`src/rtl/alu_rr_scheduler_pkg.sv`:
```
// -----------------------------------------------------------------------------
// alu_sched_pkg
// Shared types and constants for the round-robin ALU scheduler.
//   sched_state_e : FSM state encoding (IDLE, EXEC, RESP)
//   OP_SUB        : subtract opcode of the shared ALU (used by requesters)
//   id_width()    : width of a requester index, never less than 1 bit
//   ID_W          : requester index width for the default requester count
// -----------------------------------------------------------------------------
package alu_sched_pkg;

  typedef enum logic [1:0] {
    ST_IDLE = 2'b00,
    ST_EXEC = 2'b01,
    ST_RESP = 2'b10
  } sched_state_e;

  localparam logic [2:0] OP_SUB = 3'b001;

  localparam int DEFAULT_NUM_REQ = 4;

  // A single requester still needs a 1-bit index so vectors stay legal.
  function automatic int id_width(input int n);
    if (n > 1) begin
      return $clog2(n);
    end else begin
      return 1;
    end
  endfunction

  localparam int ID_W = id_width(DEFAULT_NUM_REQ);

endpackage

```
`src/rtl/alu_rr_scheduler_if.sv`:
```
// -----------------------------------------------------------------------------
// alu_rr_scheduler_if
// Requester-facing request/response bus of the ALU scheduler.
//   req_valid/req_ready   : per-requester request handshake
//   req_a/req_b           : operands, requester i at [i*WIDTH +: WIDTH]
//   req_op                : opcode, requester i at [i*OPW +: OPW]
//   resp_valid/resp_ready : per-requester response handshake (valid is one-hot)
//   resp_result           : shared result bus
// Modports: master = requester side, slave = scheduler side.
// -----------------------------------------------------------------------------
interface alu_rr_scheduler_if #(
  parameter int NUM_REQ = 4,
  parameter int WIDTH   = 32,
  parameter int OPW     = 3
);

  logic [NUM_REQ-1:0]       req_valid;
  logic [NUM_REQ-1:0]       req_ready;
  logic [NUM_REQ*WIDTH-1:0] req_a;
  logic [NUM_REQ*WIDTH-1:0] req_b;
  logic [NUM_REQ*OPW-1:0]   req_op;
  logic [NUM_REQ-1:0]       resp_valid;
  logic [NUM_REQ-1:0]       resp_ready;
  logic [WIDTH-1:0]         resp_result;

  modport master (
    output req_valid, req_a, req_b, req_op, resp_ready,
    input  req_ready, resp_valid, resp_result
  );

  modport slave (
    input  req_valid, req_a, req_b, req_op, resp_ready,
    output req_ready, resp_valid, resp_result
  );

endinterface

```
`src/rtl/alu_rr_scheduler_arbiter.sv`:
```
// -----------------------------------------------------------------------------
// alu_rr_arbiter
// Combinational pointer-based round-robin pick: the first set request found
// searching upward from rr_ptr_i, wrapping modulo NUM_REQ.
//   req_i     : request vector
//   rr_ptr_i  : highest-priority requester index
//   gnt_oh_o  : one-hot grant (all zero when nothing requests)
//   gnt_idx_o : encoded grant index (0 when nothing requests)
//   any_gnt_o : at least one request present
// -----------------------------------------------------------------------------
module alu_rr_arbiter
  import alu_sched_pkg::*;
#(
  parameter  int NUM_REQ = 4,
  localparam int IDW     = id_width(NUM_REQ)
) (
  input  logic [NUM_REQ-1:0] req_i,
  input  logic [IDW-1:0]     rr_ptr_i,
  output logic [NUM_REQ-1:0] gnt_oh_o,
  output logic [IDW-1:0]     gnt_idx_o,
  output logic               any_gnt_o
);

  logic [IDW:0]   sum_s;
  logic [IDW-1:0] idx_s;
  logic           hit_s;

  // Scan candidates in priority order; the first hit wins and later hits are ignored.
  always_comb begin
    sum_s     = '0;
    idx_s     = '0;
    hit_s     = 1'b0;
    gnt_idx_o = '0;
    any_gnt_o = 1'b0;
    for (int k = 0; k < NUM_REQ; k++) begin
      sum_s     = {1'b0, rr_ptr_i} + (IDW+1)'(k);
      // One conditional subtract is enough: pointer and offset are both < NUM_REQ.
      sum_s     = (sum_s >= (IDW+1)'(NUM_REQ)) ? (sum_s - (IDW+1)'(NUM_REQ)) : sum_s;
      idx_s     = sum_s[IDW-1:0];
      hit_s     = req_i[idx_s] & ~any_gnt_o;
      gnt_idx_o = hit_s ? idx_s : gnt_idx_o;
      any_gnt_o = any_gnt_o | req_i[idx_s];
    end
  end

  // Expand the encoded winner into a one-hot grant.
  always_comb begin
    gnt_oh_o            = '0;
    gnt_oh_o[gnt_idx_o] = any_gnt_o;
  end

endmodule

```
`src/rtl/alu_rr_scheduler.sv`:
```
// -----------------------------------------------------------------------------
// alu_rr_scheduler
// Shares one combinational ALU between NUM_REQ requesters. A round-robin pick
// in IDLE captures the winner's operands into the ALU input registers, EXEC
// registers the ALU result, RESP presents it to the owner until accepted.
//   clk, rst_n     : clock, asynchronous active-low reset
//   bus            : requester request/response bus (slave side)
//   alu_a_o/b_o    : registered operands to the ALU
//   alu_opcode_o   : registered opcode to the ALU (passed through untouched)
//   alu_result_i   : combinational ALU result
//   busy_o         : high whenever the FSM is not in IDLE
// -----------------------------------------------------------------------------
module alu_rr_scheduler
  import alu_sched_pkg::*;
#(
  parameter int NUM_REQ = 4,
  parameter int WIDTH   = 32,
  parameter int OPW     = 3
) (
  input  logic                 clk,
  input  logic                 rst_n,
  alu_rr_scheduler_if.slave    bus,
  output logic [WIDTH-1:0]     alu_a_o,
  output logic [WIDTH-1:0]     alu_b_o,
  output logic [OPW-1:0]       alu_opcode_o,
  input  logic [WIDTH-1:0]     alu_result_i,
  output logic                 busy_o
);

  localparam int IDW = id_width(NUM_REQ);

  sched_state_e        state_q;
  logic [IDW-1:0]      rr_ptr_q;
  logic [IDW-1:0]      rr_ptr_d;
  logic [IDW-1:0]      owner_id_q;
  logic [WIDTH-1:0]    alu_a_q;
  logic [WIDTH-1:0]    alu_b_q;
  logic [OPW-1:0]      alu_op_q;
  logic [WIDTH-1:0]    resp_result_q;
  logic [NUM_REQ-1:0]  resp_valid_q;
  logic                busy_q;

  logic [NUM_REQ-1:0]  gnt_oh_s;
  logic [IDW-1:0]      gnt_idx_s;
  logic                any_gnt_s;
  logic [NUM_REQ-1:0]  owner_oh_s;

  logic [WIDTH-1:0]    a_arr_s  [NUM_REQ];
  logic [WIDTH-1:0]    b_arr_s  [NUM_REQ];
  logic [OPW-1:0]      op_arr_s [NUM_REQ];

  for (genvar gi = 0; gi < NUM_REQ; gi++) begin : g_unpack
    assign a_arr_s[gi]  = bus.req_a[gi*WIDTH +: WIDTH];
    assign b_arr_s[gi]  = bus.req_b[gi*WIDTH +: WIDTH];
    assign op_arr_s[gi] = bus.req_op[gi*OPW +: OPW];
  end

  alu_rr_arbiter #(
    .NUM_REQ (NUM_REQ)
  ) u_arb (
    .req_i     (bus.req_valid),
    .rr_ptr_i  (rr_ptr_q),
    .gnt_oh_o  (gnt_oh_s),
    .gnt_idx_o (gnt_idx_s),
    .any_gnt_o (any_gnt_s)
  );

  // The winner just served drops to lowest priority.
  assign rr_ptr_d = (gnt_idx_s == IDW'(NUM_REQ-1)) ? '0 : (gnt_idx_s + IDW'(1));

  // One-hot view of the current owner for the response valid.
  always_comb begin
    owner_oh_s             = '0;
    owner_oh_s[owner_id_q] = 1'b1;
  end

  // Acceptance is only offered in IDLE; gating on rst_n keeps ready low while reset is held.
  assign bus.req_ready = (rst_n && (state_q == ST_IDLE)) ? gnt_oh_s : '0;

  // Scheduler FSM with registered ALU inputs, result, response valid and busy.
  always_ff @(posedge clk or negedge rst_n) begin
    if (!rst_n) begin
      state_q       <= ST_IDLE;
      rr_ptr_q      <= '0;
      owner_id_q    <= '0;
      alu_a_q       <= '0;
      alu_b_q       <= '0;
      alu_op_q      <= '0;
      resp_result_q <= '0;
      resp_valid_q  <= '0;
      busy_q        <= 1'b0;
    end else begin
      case (state_q)
        ST_IDLE: begin
          // Any grant is by construction a valid&ready handshake.
          if (any_gnt_s) begin
            alu_a_q    <= a_arr_s[gnt_idx_s];
            alu_b_q    <= b_arr_s[gnt_idx_s];
            alu_op_q   <= op_arr_s[gnt_idx_s];
            owner_id_q <= gnt_idx_s;
            rr_ptr_q   <= rr_ptr_d;
            busy_q     <= 1'b1;
            state_q    <= ST_EXEC;
          end
        end
        ST_EXEC: begin
          resp_result_q <= alu_result_i;
          resp_valid_q  <= owner_oh_s;
          state_q       <= ST_RESP;
        end
        ST_RESP: begin
          // Only the owner's ready bit completes the response.
          if (bus.resp_ready[owner_id_q]) begin
            resp_valid_q <= '0;
            busy_q       <= 1'b0;
            state_q      <= ST_IDLE;
          end
        end
        default: begin
          resp_valid_q <= '0;
          busy_q       <= 1'b0;
          state_q      <= ST_IDLE;
        end
      endcase
    end
  end

  assign alu_a_o         = alu_a_q;
  assign alu_b_o         = alu_b_q;
  assign alu_opcode_o    = alu_op_q;
  assign bus.resp_valid  = resp_valid_q;
  assign bus.resp_result = resp_result_q;
  assign busy_o          = busy_q;

endmodule

```
`src/flat_wrapper.sv`:
```
// flat-port wrapper written by rule: the top's interface ports become plain ports
module alu_rr_scheduler_flat import alu_sched_pkg::*;
#(
  parameter int NUM_REQ = 4,
  parameter int WIDTH   = 32,
  parameter int OPW     = 3
)
  (clk, rst_n, alu_a_o, alu_b_o, alu_opcode_o, alu_result_i, busy_o, bus_req_valid, bus_req_a, bus_req_b, bus_req_op, bus_resp_ready, bus_req_ready, bus_resp_valid, bus_resp_result);
  alu_rr_scheduler_if #(.NUM_REQ(NUM_REQ), .WIDTH(WIDTH), .OPW(OPW)) bus_i ();
  input  logic clk;
  input  logic rst_n;
  output logic [WIDTH-1:0] alu_a_o;
  output logic [WIDTH-1:0] alu_b_o;
  output logic [OPW-1:0] alu_opcode_o;
  input  logic [WIDTH-1:0] alu_result_i;
  output logic busy_o;
  input wire logic [$bits(bus_i.req_valid)-1:0] bus_req_valid;
  input wire logic [$bits(bus_i.req_a)-1:0] bus_req_a;
  input wire logic [$bits(bus_i.req_b)-1:0] bus_req_b;
  input wire logic [$bits(bus_i.req_op)-1:0] bus_req_op;
  input wire logic [$bits(bus_i.resp_ready)-1:0] bus_resp_ready;
  output wire logic [$bits(bus_i.req_ready)-1:0] bus_req_ready;
  output wire logic [$bits(bus_i.resp_valid)-1:0] bus_resp_valid;
  output wire logic [$bits(bus_i.resp_result)-1:0] bus_resp_result;
  assign bus_i.req_valid = bus_req_valid;
  assign bus_i.req_a = bus_req_a;
  assign bus_i.req_b = bus_req_b;
  assign bus_i.req_op = bus_req_op;
  assign bus_i.resp_ready = bus_resp_ready;
  assign bus_req_ready = bus_i.req_ready;
  assign bus_resp_valid = bus_i.resp_valid;
  assign bus_resp_result = bus_i.resp_result;
  alu_rr_scheduler #(.NUM_REQ(NUM_REQ), .WIDTH(WIDTH), .OPW(OPW)) u_core (.clk(clk), .rst_n(rst_n), .bus(bus_i), .alu_a_o(alu_a_o), .alu_b_o(alu_b_o), .alu_opcode_o(alu_opcode_o), .alu_result_i(alu_result_i), .busy_o(busy_o));
endmodule
```
`config.mk`:
```
export PLATFORM = ihp-sg13g2
export DESIGN_NAME = alu_rr_scheduler_flat
export DESIGN_NICKNAME = d
export VERILOG_FILES = /design/src/rtl/alu_rr_scheduler_pkg.sv /design/src/rtl/alu_rr_scheduler_if.sv /design/src/rtl/alu_rr_scheduler_arbiter.sv /design/src/rtl/alu_rr_scheduler.sv /design/src/flat_wrapper.sv
export SDC_FILE = /design/constraint.sdc
export NUM_CORES = 1
export LEC_CHECK = 0
export ABC_AREA = 1
export BUFFER_PORTS_ARGS = -buffer_cell sg13g2_buf_2
export CAP_MARGIN = 10
export CORE_MARGIN = 35
export CORE_UTILIZATION = 49
export CTS_CLUSTER_DIAMETER = 30
export DETAILED_ROUTE_END_ITERATION = 10
export HOLD_SLACK_MARGIN = 0.15
export PLACE_DENSITY = 0.84
export SYNTH_ARGS = -nofsm -noshare
export SYNTH_HDL_FRONTEND = slang
export SYNTH_HIERARCHICAL = 1
export SYNTH_SLANG_ARGS = --single-unit
```
`constraint.sdc`:
```
create_clock -name clk -period 1.8 [get_ports clk]
set_clock_uncertainty 0.1 [all_clocks]
set_input_delay 0.18 -clock clk [delete_from_list [all_inputs] [get_ports clk]]
set_output_delay 0.18 -clock clk [all_outputs]
set_load 0.1 [all_outputs]
```
`ihp-sg13g2_excerpts/config.mk`:
```
# From ihp-sg13g2/config.mk (excerpt)
# A value set with ?= is a default, which the design's own settings replace.
export DONT_USE_CELLS += \
sg13g2_lgcp_1 \
sg13g2_sighold \
sg13g2_slgcp_1 \
sg13g2_dfrbp_2
export IO_PLACER_V ?= Metal2
export IO_PLACER_H ?= Metal3
export CORE_MARGIN ?= 17.5
export PLACE_DENSITY ?= 0.65
export MIN_ROUTING_LAYER    ?= Metal2
export MAX_ROUTING_LAYER    ?= Metal5
```
`ihp-sg13g2_excerpts/tech.lef`:
```
# From ihp-sg13g2/lef/sg13g2_tech.lef (excerpt)
LAYER Metal2
  TYPE ROUTING ;
  DIRECTION VERTICAL ;
  PITCH 0.48 ;
  WIDTH 0.20 ;
END Metal2
LAYER Metal3
  TYPE ROUTING ;
  DIRECTION HORIZONTAL ;
  PITCH 0.42 ;
  WIDTH 0.20 ;
END Metal3
LAYER Metal4
  TYPE ROUTING ;
  DIRECTION VERTICAL ;
  PITCH 0.48 ;
  WIDTH 0.20 ;
END Metal4
LAYER Metal5
  TYPE ROUTING ;
  DIRECTION HORIZONTAL ;
  PITCH 0.42 ;
  WIDTH 0.20 ;
END Metal5
# From ihp-sg13g2/lef/sg13g2_stdcell.lef (excerpt)
SITE CoreSite
  CLASS CORE ;
  SIZE 0.48 BY 3.78 ;
END CoreSite
```
`ihp-sg13g2_excerpts/setRC.tcl`:
```
# From ihp-sg13g2/setRC.tcl (excerpt)
# kohm/um and pF/um, for estimates until the routed wires are extracted.
set_layer_rc -layer Metal2 -resistance 2.53519E-03 -capacitance 1.69121E-04
set_layer_rc -layer Metal3 -resistance 1.54329E-03 -capacitance 1.82832E-04
set_layer_rc -layer Metal4 -resistance 6.31424E-04 -capacitance 1.66454E-04
set_layer_rc -layer Metal5 -resistance 6.84051E-04 -capacitance 8.57431E-05
set_wire_rc -signal -resistance 2.07259E-03 -capacitance 1.73072E-04
set_wire_rc -clock -resistance 2.48603E-03 -capacitance 1.44812E-04
```
`ihp-sg13g2_excerpts/cells.lib`:
```
/* An excerpt, not the whole library; the values are those that the flow read. Cells: for some kinds
   of gate, the type with the most instances after synthesis of run 1. Some cells of the worst setup
   path after synthesis of run 1 are included. Delay tables are given for some arcs of that path,
   cut to the rows and columns near its slews and loads. Where several tables fit an arc's edges,
   the slowest sets its delay; tables that set no delay on this path are left out. Further tables
   are examples, with their first few index points only. Other cells, attributes and tables are
   omitted. */
/* ihp-sg13g2/lib/sg13g2_stdcell_typ_1p20V_25C.lib */
library (sg13g2_stdcell_typ_1p20V_25C) {
  delay_model : table_lookup;
  capacitive_load_unit (1,pf);
  leakage_power_unit : "1pW";
  time_unit : "1ns";
  voltage_unit : "1V";
  nom_temperature : 25;
  nom_voltage : 1.2;
  operating_conditions (sg13g2_stdcell_typ_1p20V_25C) {
    process : 1;
    temperature : 25;
    voltage : 1.2;
  }
  power_lut_template (POWER_7x7ds1) {
    variable_1 : input_transition_time;
    variable_2 : total_output_net_capacitance;
  }
  lu_table_template (TIMING_DELAY_7x7ds1) {
    variable_1 : input_net_transition;
    variable_2 : total_output_net_capacitance;
  }
  power_lut_template (passive_POWER_7x1ds1) {
    variable_1 : input_transition_time;
  }
  cell (sg13g2_buf_16) {
    area : 45.36;
    pin (X) {
      direction : "output";
      function : "A";
      timing () {
        related_pin : "A";
        timing_sense : positive_unate;
        timing_type : combinational;
        cell_rise (TIMING_DELAY_7x7ds1) {
          index_1 ("0.0186, 0.0966");
          index_2 ("0.001, 0.3744");
          values ( \
            "0.0559696, 0.129942", \
            "0.09361, 0.168776" \
          );
        }
      }
    }
    pin (A) {
      direction : "input";
      capacitance : 0.0170499;
    }
  }
  cell (sg13g2_dfrbpq_1) {
    area : 48.9888;
    cell_leakage_power : 510.516;
    pin (Q) {
      direction : "output";
      function : "IQ";
      timing () {
        related_pin : "CLK";
        timing_sense : non_unate;
        timing_type : rising_edge;
        cell_rise (TIMING_DELAY_7x7ds1) {
          index_1 ("0.0186, 0.0966");
          index_2 ("0.001, 0.0234");
          values ( \
            "0.156312, 0.221556", \
            "0.193883, 0.259702" \
          );
        }
      }
    }
    pin (CLK) {
      direction : "input";
      capacitance : 0.00276968;
      internal_power () {
        rise_power (passive_POWER_7x1ds1) {
          index_1 ("0.0186, 0.0966, 0.174");
          values ( \
            "0.0110468, 0.0106605, 0.0106869" \
          );
        }
      }
    }
    pin (D) {
      direction : "input";
      capacitance : 0.00141962;
    }
    pin (RESET_B) {
      direction : "input";
      capacitance : 0.00508666;
    }
    ff (IQ,IQN) {
      clear : "RESET_B'";
      clocked_on : "CLK";
      next_state : "D";
    }
  }
  cell (sg13g2_inv_1) {
    area : 5.4432;
    cell_leakage_power : 63.0032;
    pin (Y) {
      direction : "output";
      function : "!(A)";
    }
    pin (A) {
      direction : "input";
      capacitance : 0.00286745;
    }
  }
  cell (sg13g2_nand2_1) {
    area : 7.2576;
    pin (Y) {
      direction : "output";
      function : "!(A*B)";
      timing () {
        related_pin : "A";
        timing_sense : negative_unate;
        timing_type : combinational;
        cell_fall (TIMING_DELAY_7x7ds1) {
          index_1 ("0.0186, 0.0966, 0.174, 0.3294");
          index_2 ("0.001, 0.0234");
          values ( \
            "0.0301493, 0.124142", \
            "0.0529312, 0.165599", \
            "0.0657727, 0.201198", \
            "0.083334, 0.257155" \
          );
        }
      }
    }
    pin (A) {
      direction : "input";
      capacitance : 0.00288593;
    }
    pin (B) {
      direction : "input";
      capacitance : 0.00297812;
    }
  }
  cell (sg13g2_nand2b_1) {
    area : 9.072;
    cell_leakage_power : 128.618;
    pin (Y) {
      direction : "output";
      function : "!(!A_N*B)";
      internal_power () {
        related_pin : "B";
        rise_power (POWER_7x7ds1) {
          index_1 ("0.0186, 0.0966");
          index_2 ("0.001, 0.0234, 0.039");
          values ( \
            "0.00203708, 0.00218975, 0.00216363", \
            "0.00189283, 0.00205823, 0.00208232" \
          );
        }
      }
    }
    pin (A_N) {
      direction : "input";
      capacitance : 0.00224218;
    }
    pin (B) {
      direction : "input";
      capacitance : 0.00302537;
    }
  }
  cell (sg13g2_nor2b_1) {
    area : 9.072;
    pin (Y) {
      direction : "output";
      function : "!(A+!B_N)";
      timing () {
        related_pin : "B_N";
        timing_sense : positive_unate;
        timing_type : combinational;
        cell_rise (TIMING_DELAY_7x7ds1) {
          index_1 ("0.0186, 0.0966, 0.174");
          index_2 ("0.0648, 0.108, 0.18");
          values ( \
            "0.441362, 0.689935, 1.10338", \
            "0.475574, 0.724119, 1.13847", \
            "0.49739, 0.746092, 1.15988" \
          );
        }
      }
    }
    pin (A) {
      direction : "input";
      capacitance : 0.00292348;
    }
    pin (B_N) {
      direction : "input";
      capacitance : 0.00226593;
    }
  }
  cell (sg13g2_xor2_1) {
    area : 14.5152;
    pin (X) {
      direction : "output";
      function : "(A^B)";
      timing () {
        related_pin : "B";
        timing_sense : positive_unate;
        timing_type : combinational;
        when : "!A";
        cell_rise (TIMING_DELAY_7x7ds1) {
          index_1 ("0.0186, 0.0966");
          index_2 ("0.001, 0.0234, 0.039");
          values ( \
            "0.0748588, 0.203347, 0.292217", \
            "0.106176, 0.236836, 0.326459" \
          );
        }
      }
    }
    pin (A) {
      direction : "input";
      capacitance : 0.00574527;
    }
    pin (B) {
      direction : "input";
      capacitance : 0.00513561;
    }
  }
}
```
Word-level counts from Yosys, hierarchy flattened
Cells that the tools add are included.

RAM bits: 0. Bits in registers: 110. Word-level logic and storage cells: 97. Latch bits: 0. Memories: 0. Bits in read-only memories: 0. Output and inout bits: 108.

$add $sub $neg: 8. Reduce and logical (&&, ||, !) cells: 8. Divide/modulo/power cells: 0. Bitwise gates (word level): 13. Equal/unequal tests: 5. Shifts and indexed selects: 0. Muxes and demuxes: 41. Order comparisons: 13. Multiply operators: 0.

Operator list (count): 32-bit binary-select mux with 2-bit select (2); 32-bit two-way mux (4); 2-bit two-way mux (11); 2-bit by 3-bit less-than comparator with 1-bit output (second input constant) (6); 3-bit greater-or-equal comparator (second input constant) (4); 4-bit case mux with 3 select lines (1); 1-bit binary-select mux with 2-bit select (5); 1-bit two-way mux (9); 4-bit two-way mux (2); 2-bit by 1-bit subtractor with 2-bit output (second input constant) (4); 2-bit by 2-bit adder with 3-bit output (second input constant) (2); 3-bit binary-select mux with 2-bit select (1); 3-bit two-way mux (2); 2-bit case mux with 3 select lines (1); 2-bit AND reduction (3); 1-bit inverter (5); 4-bit bitwise AND (1); 1-bit demux with 2-bit select (2); 2-bit equality test (second input constant) (2); 2-bit by 1-bit greater-or-equal comparator with 1-bit output (second input constant) (2); 2-bit by 1-bit adder with 3-bit output (second input constant) (1); 1-bit bitwise AND (3); 2-bit by 3-bit greater-or-equal comparator with 1-bit output (second input constant) (1); 1-bit logical AND (3); 9 further kinds (11).

Logic depth before layout (Yosys ltp)
Gate-level depths: netlist of run 1.

Word-level depth: 16. Gate-level depth with buffers: 17. Mapped depth without buffers: 13.

Cells and area by module
Netlist of run 1, hierarchy kept.

By module, submodules not included: alu_rr_scheduler (instances 1, cells each 862, area each 13262.5 um2); alu_rr_arbiter (instances 1, cells each 54, area each 504.4 um2).

Worst setup path after synthesis of run 1
OpenSTA, ideal clock, no wires.

Path kind: flip-flop to output port. Start: register u_core.rr_ptr_q[0]. End: output bus_req_ready[1]. Buffers on the path: 1. Arrival: 1.542 ns. Data required time: 1.520 ns. Cell stages (with the launch flop): 10. Path slack: -0.022 ns. Path through: dfrbpq_1 -> buf_16 -> xor2_1 -> nand2_1 -> o21ai_1 -> nand3_1 -> nand2_1 -> nand2b_2 -> nor2_2 -> nor2b_1.

Word-level cells in the longest chain between the ends: 16.

Ends and longest elaborated chain: start, declared (line alu_rr_scheduler.sv:33) `logic [IDW-1:0] rr_ptr_q;`; start signal, assigned (line alu_rr_scheduler.sv:101) `rr_ptr_q <= rr_ptr_d;`; 2-bit by 1-bit adder with 3-bit output (line alu_rr_scheduler_arbiter.sv:36) `sum_s = {1'b0, rr_ptr_i} + (IDW+1)'(k);`; 3-bit greater-or-equal comparator or 2-bit by 1-bit subtractor with 2-bit output (tied branches) (line alu_rr_scheduler_arbiter.sv:38) `sum_s = (sum_s >= (IDW+1)'(NUM_REQ)) ? (sum_s - (IDW+1)'(NUM_REQ)) : sum_s;`; 2-bit two-way mux (line alu_rr_scheduler_arbiter.sv:38); 1-bit binary-select mux with 2-bit select (line alu_rr_scheduler_arbiter.sv:40, alu_rr_scheduler_arbiter.sv:42); 1-bit two-way mux (not written as such) (line alu_rr_scheduler_arbiter.sv:40, alu_rr_scheduler_arbiter.sv:42); 1-bit bitwise OR (line alu_rr_scheduler_arbiter.sv:42) `any_gnt_o = any_gnt_o | req_i[idx_s];`; 1-bit inverter or 1-bit bitwise OR (tied branches) (line alu_rr_scheduler_arbiter.sv:40, alu_rr_scheduler_arbiter.sv:42); 1-bit bitwise AND or 1-bit inverter (tied branches) (line alu_rr_scheduler_arbiter.sv:40) `hit_s = req_i[idx_s] & ~any_gnt_o;`; 2-bit two-way mux or 1-bit bitwise AND (tied branches) (line alu_rr_scheduler_arbiter.sv:41, alu_rr_scheduler_arbiter.sv:40); 2-bit two-way mux (line alu_rr_scheduler_arbiter.sv:41) `gnt_idx_o = hit_s ? idx_s : gnt_idx_o;`; 2-bit by 3-bit less-than comparator with 1-bit output (not written as such) or 2-bit by 1-bit greater-or-equal comparator with 1-bit output (tied branches) (line alu_rr_scheduler_arbiter.sv:49) `gnt_oh_o[gnt_idx_o] = any_gnt_o;`; 1-bit logical AND (not written as such) (line alu_rr_scheduler_arbiter.sv:49); 1-bit two-way mux (not written as such) (line alu_rr_scheduler_arbiter.sv:49); 1-bit demux with 2-bit select (line alu_rr_scheduler_arbiter.sv:49); 4-bit bitwise AND (no source line) *; net u_core.gnt_oh_s[1] (line alu_rr_scheduler.sv:43) `logic [NUM_REQ-1:0] gnt_oh_s;`; 4-bit two-way mux * (line alu_rr_scheduler.sv:78) `assign bus.req_ready = (rst_n && (state_q == ST_IDLE)) ? gnt_oh_s : '0;`; end, declared (line flat_wrapper.sv:22) `output wire logic [$bits(bus_i.req_ready)-1:0] bus_req_ready;`.

The timed path passes the listed nets; every way through them passes the cells marked *. The select of a mux whose other input is x is not followed.

Final worst setup path of run 1
Start: register u_core.rr_ptr_q[0]. End: register u_core.alu_b_q[5] (netlist: u_core/alu_b_o[5]).

Word-level cells in the longest chain between the ends: 14.

Ends and longest elaborated chain: 2-bit by 1-bit adder with 3-bit output (line alu_rr_scheduler_arbiter.sv:36); 3-bit greater-or-equal comparator or 2-bit by 1-bit subtractor with 2-bit output (tied branches) (line alu_rr_scheduler_arbiter.sv:38); 2-bit two-way mux (line alu_rr_scheduler_arbiter.sv:38); 1-bit binary-select mux with 2-bit select (line alu_rr_scheduler_arbiter.sv:40, alu_rr_scheduler_arbiter.sv:42); 1-bit two-way mux (not written as such) (line alu_rr_scheduler_arbiter.sv:40, alu_rr_scheduler_arbiter.sv:42); 1-bit bitwise OR (line alu_rr_scheduler_arbiter.sv:42); 1-bit inverter or 1-bit bitwise OR (tied branches) (line alu_rr_scheduler_arbiter.sv:40, alu_rr_scheduler_arbiter.sv:42); 1-bit bitwise AND or 1-bit inverter (tied branches) (line alu_rr_scheduler_arbiter.sv:40); 2-bit two-way mux or 1-bit bitwise AND (tied branches) (line alu_rr_scheduler_arbiter.sv:41, alu_rr_scheduler_arbiter.sv:40); 2-bit two-way mux * (line alu_rr_scheduler_arbiter.sv:41); net u_core.gnt_idx_s[0] (line alu_rr_scheduler.sv:44) `logic [IDW-1:0] gnt_idx_s;`; 2-bit inverter with 3-bit output (not written as such) * (line alu_rr_scheduler.sv:98) `alu_b_q <= b_arr_s[gnt_idx_s];`; 32-bit binary-select mux with 2-bit select * (line alu_rr_scheduler.sv:98); 32-bit two-way mux (not written as such) * (2 in a row) (line alu_rr_scheduler.sv:98); end signal, assigned (line alu_rr_scheduler.sv:98); end, declared (line alu_rr_scheduler.sv:37) `logic [WIDTH-1:0] alu_b_q;`.

Marks and branches as above. A chain may end at the register's enable or synchronous reset.

The excerpt's cells in the synthesized netlist of run 1
Cells by type: nand2b_1 (count 135, area of all instances 1224.7 um2); dfrbpq_1 (count 110, area of all instances 5388.8 um2); nand2_1 (count 106, area of all instances 769.3 um2); inv_1 (count 76, area of all instances 413.7 um2); buf_16 (count 9, area of all instances 408.2 um2); nor2b_1 (count 5, area of all instances 45.4 um2); xor2_1 (count 1, area of all instances 14.5 um2); other types (21) (count 474, area of all instances 5502.4 um2); total (count 916, area of all instances 13766.9 um2).

Worst setup path after synthesis of run 1, arc by arc
OpenSTA, ideal clock, no wires.

Path kind: flip-flop to output port. Clock arrival at the launching flip-flop: 0.0000 ns.

Arcs: dfrbpq_1 (timing arc CLK to Q, edges rise to rise, slew at the input 0.0000 ns, output load 0.0203 pF, arc delay 0.2033 ns, arrival at the output 0.2033 ns); buf_16 (timing arc A to X, edges rise to rise, slew at the input 0.0911 ns, output load 0.0398 pF, arc delay 0.0988 ns, arrival at the output 0.3021 ns); xor2_1 (timing arc B to X, edges rise to rise, slew at the input 0.0271 ns, output load 0.0151 pF, arc delay 0.1592 ns, arrival at the output 0.4613 ns); nand2_1 (timing arc A to Y, edges rise to fall, slew at the input 0.1545 ns, output load 0.0031 pF, arc delay 0.0748 ns, arrival at the output 0.5361 ns); o21ai_1 (timing arc B1 to Y, edges fall to rise, slew at the input 0.0545 ns, output load 0.0060 pF, arc delay 0.0566 ns, arrival at the output 0.5927 ns); nand3_1 (timing arc C to Y, edges rise to fall, slew at the input 0.1018 ns, output load 0.0087 pF, arc delay 0.1328 ns, arrival at the output 0.7254 ns); nand2_1 (timing arc A to Y, edges fall to rise, slew at the input 0.1004 ns, output load 0.0057 pF, arc delay 0.0625 ns, arrival at the output 0.7879 ns); nand2b_2 (timing arc B to Y, edges rise to fall, slew at the input 0.0492 ns, output load 0.0109 pF, arc delay 0.0595 ns, arrival at the output 0.8474 ns); nor2_2 (timing arc B to Y, edges fall to rise, slew at the input 0.0501 ns, output load 0.0023 pF, arc delay 0.0436 ns, arrival at the output 0.8910 ns); nor2b_1 (timing arc B_N to Y, edges rise to rise, slew at the input 0.0339 ns, output load 0.1000 pF, arc delay 0.6506 ns, arrival at the output 1.5416 ns).

Arrival: 1.5416 ns. Data required time: 1.5200 ns. Path slack: -0.0216 ns.

==> out/results.tsv, run 1 <==
stage	metric	value	unit
worst_setup_path	setup.worst_path.class	reg -> reg	
floorplanning	initial_core_util	0.506	
layout	drive_gt1_frac	0.431	
cts	clock_path_buffers	2	
layout	utilization	0.925	
cts	path_clk_slew	0.03	ns
routing	vias	12200	
synthesis	syn_nets	1226	
floorplanning	die_w	238	µm
routing	wl_metal2	34.3	mm
layout	nNetsFinal	2046	
sta	setup_slack	-0.315	ns
synthesis	ys_types	28	
floorplanning	die_y	238	µm
floorplanning	die_area	56500	µm²
synthesis	ys_dominant_reg_cell	dfrbpq_1	
sta	tightest_slew	0.290	ns
worst_setup_path	arrival	2.18	ns
sta	report.final.slew_viol_count	0	
synthesis	yosysWarnings	5	
cts	numCtsBuffers	17	
sta	fin_crit_sh	1.18	
synthesis	syn_inst	916	
global_route	globalRouteOverflowTotal	0	
worst_setup_path	crit_fanout	7	
synthesis	synth_top_area_cell	dfrbpq_1	
worst_setup_path	cp.required	1.86	ns
routing	routed_via_density	7.01	
cts	cts_sinks	110	
worst_setup_path	path_cells	buf_8 -> xnor2_1 -> nand2_2 -> nand2_2 -> nor2_2 -> nand3_1 -> a21oi_2 -> buf_2 -> buf_16 -> buf_16 -> buf_16 -> nand2_1 -> o21ai_1 -> a22oi_1 -> a21oi_2	
sta	fmax	0.473	GHz
floorplanning	core_area	27200	µm²
layout	syn_to_final_growth	83.0	%
cts	cts_root_buffer	buf_8	
synthesis	synth_area_per_cell	15.0	µm²
worst_setup_path	critPathLaunchType	flop	
floorplanning	tap_cells	0	
run	max-cap-violations	0	
sta	setup_viol	74	
routing	routed_wl	80.8	mm
cts	htreeDepth	4	
sta	maxSlewHeadroom	0.884	
global_route	track_usage	0.164	
routing	drtIter0Drc	1539	
synthesis	syn_area	13800	µm²
worst_setup_path	critPathCaptureType	flop	
placement	dpl.hpwl	40.1	mm
routing	ant_nets	0	
worst_setup_path	crit_slowest_cell	dfrbpq_2	
worst_setup_path	slowest_delay	0.25	ns
routing	drcViolationCount	0	
placement	numPortBuffers	417	
synthesis	netlist_top_cells_area	dfrbpq_1, nand2b_1, a21oi_2	
status	violations	fanout limit, setup timing	
synthesis	ys_seq_area_frac	0.391	
sta	whs	0.185	ns
worst_hold_path	min_path_type	in -> reg	
global_route	grt_pass1_wl	101	mm
sta	tns	-15.44	ns
sta	hold_viol	0	
sta	drv_fanout	1	
sta	fin_crit	2.12	ns
routing	dr.pass1.iters	5	
global_route	antenna_found_initial	0	
routing	wl_metal4	18.6	mm
global_route	grt_pass1_vias	11000	
floorplanning	ios	418	
layout	layoutNonFillerInstCount	1736	
routing	post_drt_wl_per_cell	46.5	µm
placement	place_inst	1421	
sta	rsz0062_at_grt	yes	
worst_setup_path	path_delay_family	simple AND/OR/NAND/NOR gates	
routing	wl_metal3	27.7	mm
placement	gp_congestion	0.619	
synthesis	synth-seq-cells	110	
worst_setup_path	path_common_cell	buf_16	
cts	insertion_delay	0.30	ns
synthesis	netlist.area_leader.share	0.391	
layout	diodes	0	
global_route	grt_max_degree	17	
floorplanning	row_count	43	
worst_setup_path	path_buf_inv	5	
cts	tritoncts	done	
status	outcome	finished, violations left	
-- per-layer routing --
layer | part of all wire | global-route usage
Metal2 | 0.42 | 0.412
Metal4 | 0.23 | 0.0758
Metal5 | 0.0013 | 0.000421
Metal3 | 0.34 | 0.199
-- final timing paths --
check | from | endpoint | slack, ns | cells past startpoint
max reg2reg | u_core/rr_ptr_q[0] | u_core/alu_b_o[5] | -0.32 | 15
max | u_core/rr_ptr_q[0] | u_core/alu_b_o[5] | -0.32 | 15
min in group asynchronous | rst_n | u_core/state_q[0] | 0.24 | 2
max in group asynchronous | rst_n | u_core/bus.resp_result[24] | 0.72 | 4
min reg2reg | u_core/alu_a_o[16] | u_core/alu_a_o[16] | 0.21 | 2
min | bus_req_b[55] | u_core/alu_b_o[23] | 0.18 | 5
-- logic make-up (layout without fill, tap and decap cells) --
| group | Yosys count | in the layout | synth area share |
|---|---|---|---|
| buffers and inverters | 148 | 968 | 0.125 |
| muxes | 32 | 32 | 0.0422 |
| DFF | 110 | 110 | 0.391 |
| AOI/OAI and AO/OA | 210 | 210 | 0.171 |
| xor gates and xnor gates | 3 | 3 | 0.00316 |
| and+or+nand+nor | 413 | 413 | 0.267 |
-- state kept, by name, summed over array words and instances (netlist names) --
register                count
u_core/state_q              2
u_core/rr_ptr_q             2
u_core/alu_a_o             32
u_core/alu_opcode_o         3
u_core/bus.resp_valid       4
u_core/owner_id_q           2
u_core/busy_o               1
u_core/bus.resp_result     32
u_core/alu_b_o             32
-- layout by cell type, fill, tap and decap left out, types with 42 or more instances in the layout --
cell	Yosys	routed
a21oi_2	61	63
buf_16	9	54
a22oi_1	67	67
buf_2	17	445
dfrbpq_1	110	108
nand2_2	6	42
nor2_2	67	71
nand2b_1	135	133
and2_1	68	66
buf_8	19	45
dlygate4sd3_1	0	262
buf_1	8	67
inv_1	76	78
nand2_1	106	70
o21ai_1	70	70
-- metrics by stage --
| stage | area, µm² | worst slack, ns |
|---|---|---|
| final | 25200 | -0.315 |
| after global routing | 25200 | -0.370 |
| after CTS | 24100 | -0.0976 |
| after detailed placement | 18000 | -0.132 |
| after global placement | 18000 | 0.0119 |
| after floorplan | 13800 | 0.0128 |
-- timing repair --
action,4_1_cts,5_1_grt
endpoints found under the hold margin,102,0
endpoints found under the setup margin,63,75
resized for setup,92,122
setup buffers,18,21
pin swaps,32,77
hold buffers,262,0
-- worst register-to-register path, stage delays in order (launching register included) --
cell      delay (ns)
dfrbpq_2        0.25
buf_8           0.11
xnor2_1         0.13
nand2_2         0.07
nand2_2         0.08
nor2_2          0.11
nand3_1         0.14
a21oi_2         0.16
buf_2           0.14
buf_16          0.10
buf_16          0.09
buf_16          0.08
nand2_1         0.10
o21ai_1         0.08
a22oi_1         0.15
a21oi_2         0.11
-- cell usage after synthesis, types with 2 or more instances --
cell type and n:
mux2_1 32, dfrbpq_1 110, and2_1 68, buf_4 13, a21oi_1 11, nand2b_1 135
nor2_2 67, nor2b_1 5, o21ai_1 70, nor2_1 13, nand2_1 106, inv_2 4
nand3_1 10, nand2_2 6, buf_1 8, a21oi_2 61, inv_4 2, xnor2_1 2
buf_2 17, buf_16 9, inv_1 76, a22oi_1 67, buf_8 19
-- cell type report --
cell class | instances | area, µm²
timing repair buffer | 867 | 11700
multi-input combinational | 658 | 6840
sequential | 110 | 5390
fill | 498 | 2030
clock buffer | 17 | 749
inverter | 82 | 479
clock inverter | 2 | 10.9
Power of run 1 is not shown: default switching activity piles up to over one toggle a cycle in this logic, so the estimate is an artifact.
==> run 2: changes to the inputs <==
MAX_ROUTING_LAYER = Metal4   (was default)
PLACE_DENSITY = 0.8   (was 0.84)
clock period = 2.2 ns   (was 1.8 ns; I/O delays follow)
==> out/results.tsv, run 2 (synthesized netlist as in run 1, its figures left out) <==
stage	metric	value	unit	change
routing	wl_metal4	3.65	mm	was 18.6 mm
layout	regArea	5390	µm²	about the same
sta	report.final.slew_viol_count	0		unchanged
routing	drcViolationCount	0		unchanged
worst_setup_path	setup.worst_path.class	reg -> reg		unchanged
sta	drv_fanout	1		unchanged
cts	tritoncts	done		unchanged
worst_setup_path	reg2reg_depth	14		was 15
placement	dpl.hpwl	39.2	mm	was 40.1 mm
cts	cts_sinks	110		unchanged
worst_setup_path	crit_fanout	7		unchanged
layout	nNetsFinal	1877		was 2046
worst_setup_path	critPathLaunchType	flop		unchanged
cts	insertion_delay	0.30	ns	about the same
worst_setup_path	reg2reg_slack	0.06	ns	was -0.32 ns
worst_setup_path	rr_endpoint	u_core/alu_a_o[8]		was u_core/alu_b_o[5]
floorplanning	die_y	238	µm	unchanged
routing	routed_via_density	5.89		was 7.01
worst_hold_path	min_path_type	in -> reg		unchanged
worst_setup_path	critPathCaptureType	flop		unchanged
worst_hold_path	min_from	bus_req_a[125]		was bus_req_b[55]
routing	highest-signal-layer	Metal4		was Metal5
floorplanning	die_w	238	µm	unchanged
sta	setup_slack	0.0566	ns	was -0.315 ns
layout	drive_gt1_frac	0.397		was 0.431
sta	setup_viol	0		was 74
cts	clock_path_buffers	2		unchanged
sta	tightest_slew	0.298	ns	was 0.290 ns
layout	multi_input_area	6660	µm²	was 6840 µm²
global_route	grt_max_degree	17		unchanged
worst_setup_path	worstReg2RegStart	u_core/rr_ptr_q[0]		unchanged
floorplanning	die_area	56500	µm²	unchanged
sta	maxSlewHeadroom	0.881		was 0.884
sta	fin_crit	2.14	ns	was 2.12 ns
layout	syn_to_final_growth	50.5	%	was 83.0%
sta	fmax	0.467	GHz	was 0.473 GHz
routing	vias	9236		was 12200
cts	cts_root_buffer	buf_8		unchanged
routing	wl_metal3	21.5	mm	was 27.7 mm
global_route	grt_pass1_vias	8958		was 11000
floorplanning	row_count	43		unchanged
floorplanning	tap_cells	0		unchanged
routing	post_drt_wl_per_cell	33.9	µm	was 46.5 µm
layout	diodes	0		unchanged
cts	htreeDepth	4		unchanged
sta	hold_viol	0		unchanged
floorplanning	ios	418		unchanged
status	violations	fanout limit		was fanout limit, setup timing
floorplanning	core_area	27200	µm²	unchanged
placement	place_ws	0.0870	ns	was -0.132 ns
placement	gp_congestion	0.782		was 0.619
global_route	track_usage	0.165		was 0.164
floorplanning	initial_core_util	0.506		unchanged
cts	path_clk_slew	0.03	ns	about the same
routing	drtIter0Drc	838		was 1539
layout	mostFrequentLayoutCell	buf_2		unchanged
routing	ant_nets	0		unchanged
status	outcome	finished, violations left		unchanged
routing	wl_metal2	28.0	mm	was 34.3 mm
worst_setup_path	cp.required	2.28	ns	was 1.86 ns
layout	mostFrequentLayoutCells	buf_2, nand2b_1, dlygate4sd3_1		was buf_2, dlygate4sd3_1, nand2b_1
routing	routed_wl	53.1	mm	was 80.8 mm
worst_setup_path	arrival	2.22	ns	was 2.18 ns
global_route	globalRouteOverflowTotal	0		unchanged
routing	dr.pass1.iters	5		unchanged
worst_hold_path	hold_depth	5		unchanged
sta	fin_crit_sh	0.974		was 1.18
worst_hold_path	min_to	u_core/alu_a_o[29]		was u_core/alu_b_o[23]
placement	numPortBuffers	417		unchanged
global_route	antenna_found_initial	0		unchanged
cts	numCtsBuffers	17		unchanged
layout	fill_cells	1088		was 498
run	max-cap-violations	0		unchanged
global_route	grt_pass1_wl	74.4	mm	was 101 mm
==> run 2: changes by cell type in the layout (fill, tap and decap cells not counted), sizes merged <==
cell / before / now
dlygate4sd3: 262 / 130
buf: 622 / 585
==> run 2: worst max path at each step <==
stage	start	end	slack, ns
6_report	u_core/rr_ptr_q[0]	u_core/alu_a_o[8]	0.06
5_1_grt	u_core/rr_ptr_q[0]	u_core/alu_a_o[17]	-0.06
4_1_cts	u_core/rr_ptr_q[0]	u_core/alu_a_o[17]	0.05
3_5_place_dp	u_core/rr_ptr_q[0]	u_core/alu_a_o[11]	0.09
3_3_place_gp	u_core/rr_ptr_q[0]	u_core/alu_b_o[26]	0.23
2_1_floorplan	u_core/rr_ptr_q[0]	bus_req_ready[1]	0.34
==> run 2: what timing repair did <==
| item | in CTS | in global routing |
|---|---|---|
| endpoints found under the hold margin | 101 | 0 |
| gates resized for setup | 0 | 8 |
| setup buffers | 0 | 6 |
| setup endpoints to repair | 0 | 55 |
| hold buffers | 130 | 0 |
==> run 2: per-stage QoR <==
| step | setup TNS (ns) | hold slack, ns | cells | area, µm² | utilization |
|---|---|---|---|---|---|
| 5_1_grt | -1.02 | 0.158 | 1567 | 20700 | 0.761 |
| 2_1_floorplan | 0 | 0.214 | 916 | 13800 | - |
| 3_5_place_dp | 0 | 0.179 | 1412 | 17800 | 0.652 |
| 6_report | 0 | 0.165 | 1567 | 20700 | 0.761 |
| 4_1_cts | 0 | 0.151 | 1561 | 20600 | 0.758 |
| 3_3_place_gp | 0 | 0.174 | 1408 | 17700 | 0.651 |
==> run 2: cell type report <==
| type | instances | area share |
|---|---|---|
| flip-flops and latches | 110 | 0.260 |
| multi-input cells | 658 | 0.322 |
| inverters | 82 | 0.0224 |
| repair buffers | 698 | 0.359 |
| clock inverters | 2 | 0.000525 |
| clock buffers | 17 | 0.0362 |
==> run 2: routing by layer <==
metal   vias to the layer above  global-route usage
Metal3                      541               0.171
Metal5                        -                   -
Metal4                        0             0.00772
Metal2                     4335               0.316
Metal1                     4360                   -
==> run 2: critical path: stages (launching register included) <==
cell and delay [ns]:
dfrbpq_2 0.23, buf_1 0.12, nand2_1 0.06, nand2_1 0.09, nand2_1 0.08, nand2_2 0.08, nor2_2 0.09, nand3_1 0.13
a21oi_2 0.17, buf_1 0.18, nand2_1 0.10, o21ai_1 0.05, dlygate4sd3_1 0.39, a22oi_1 0.09, a21oi_2 0.07
Power of run 2 is left out for the same reason.
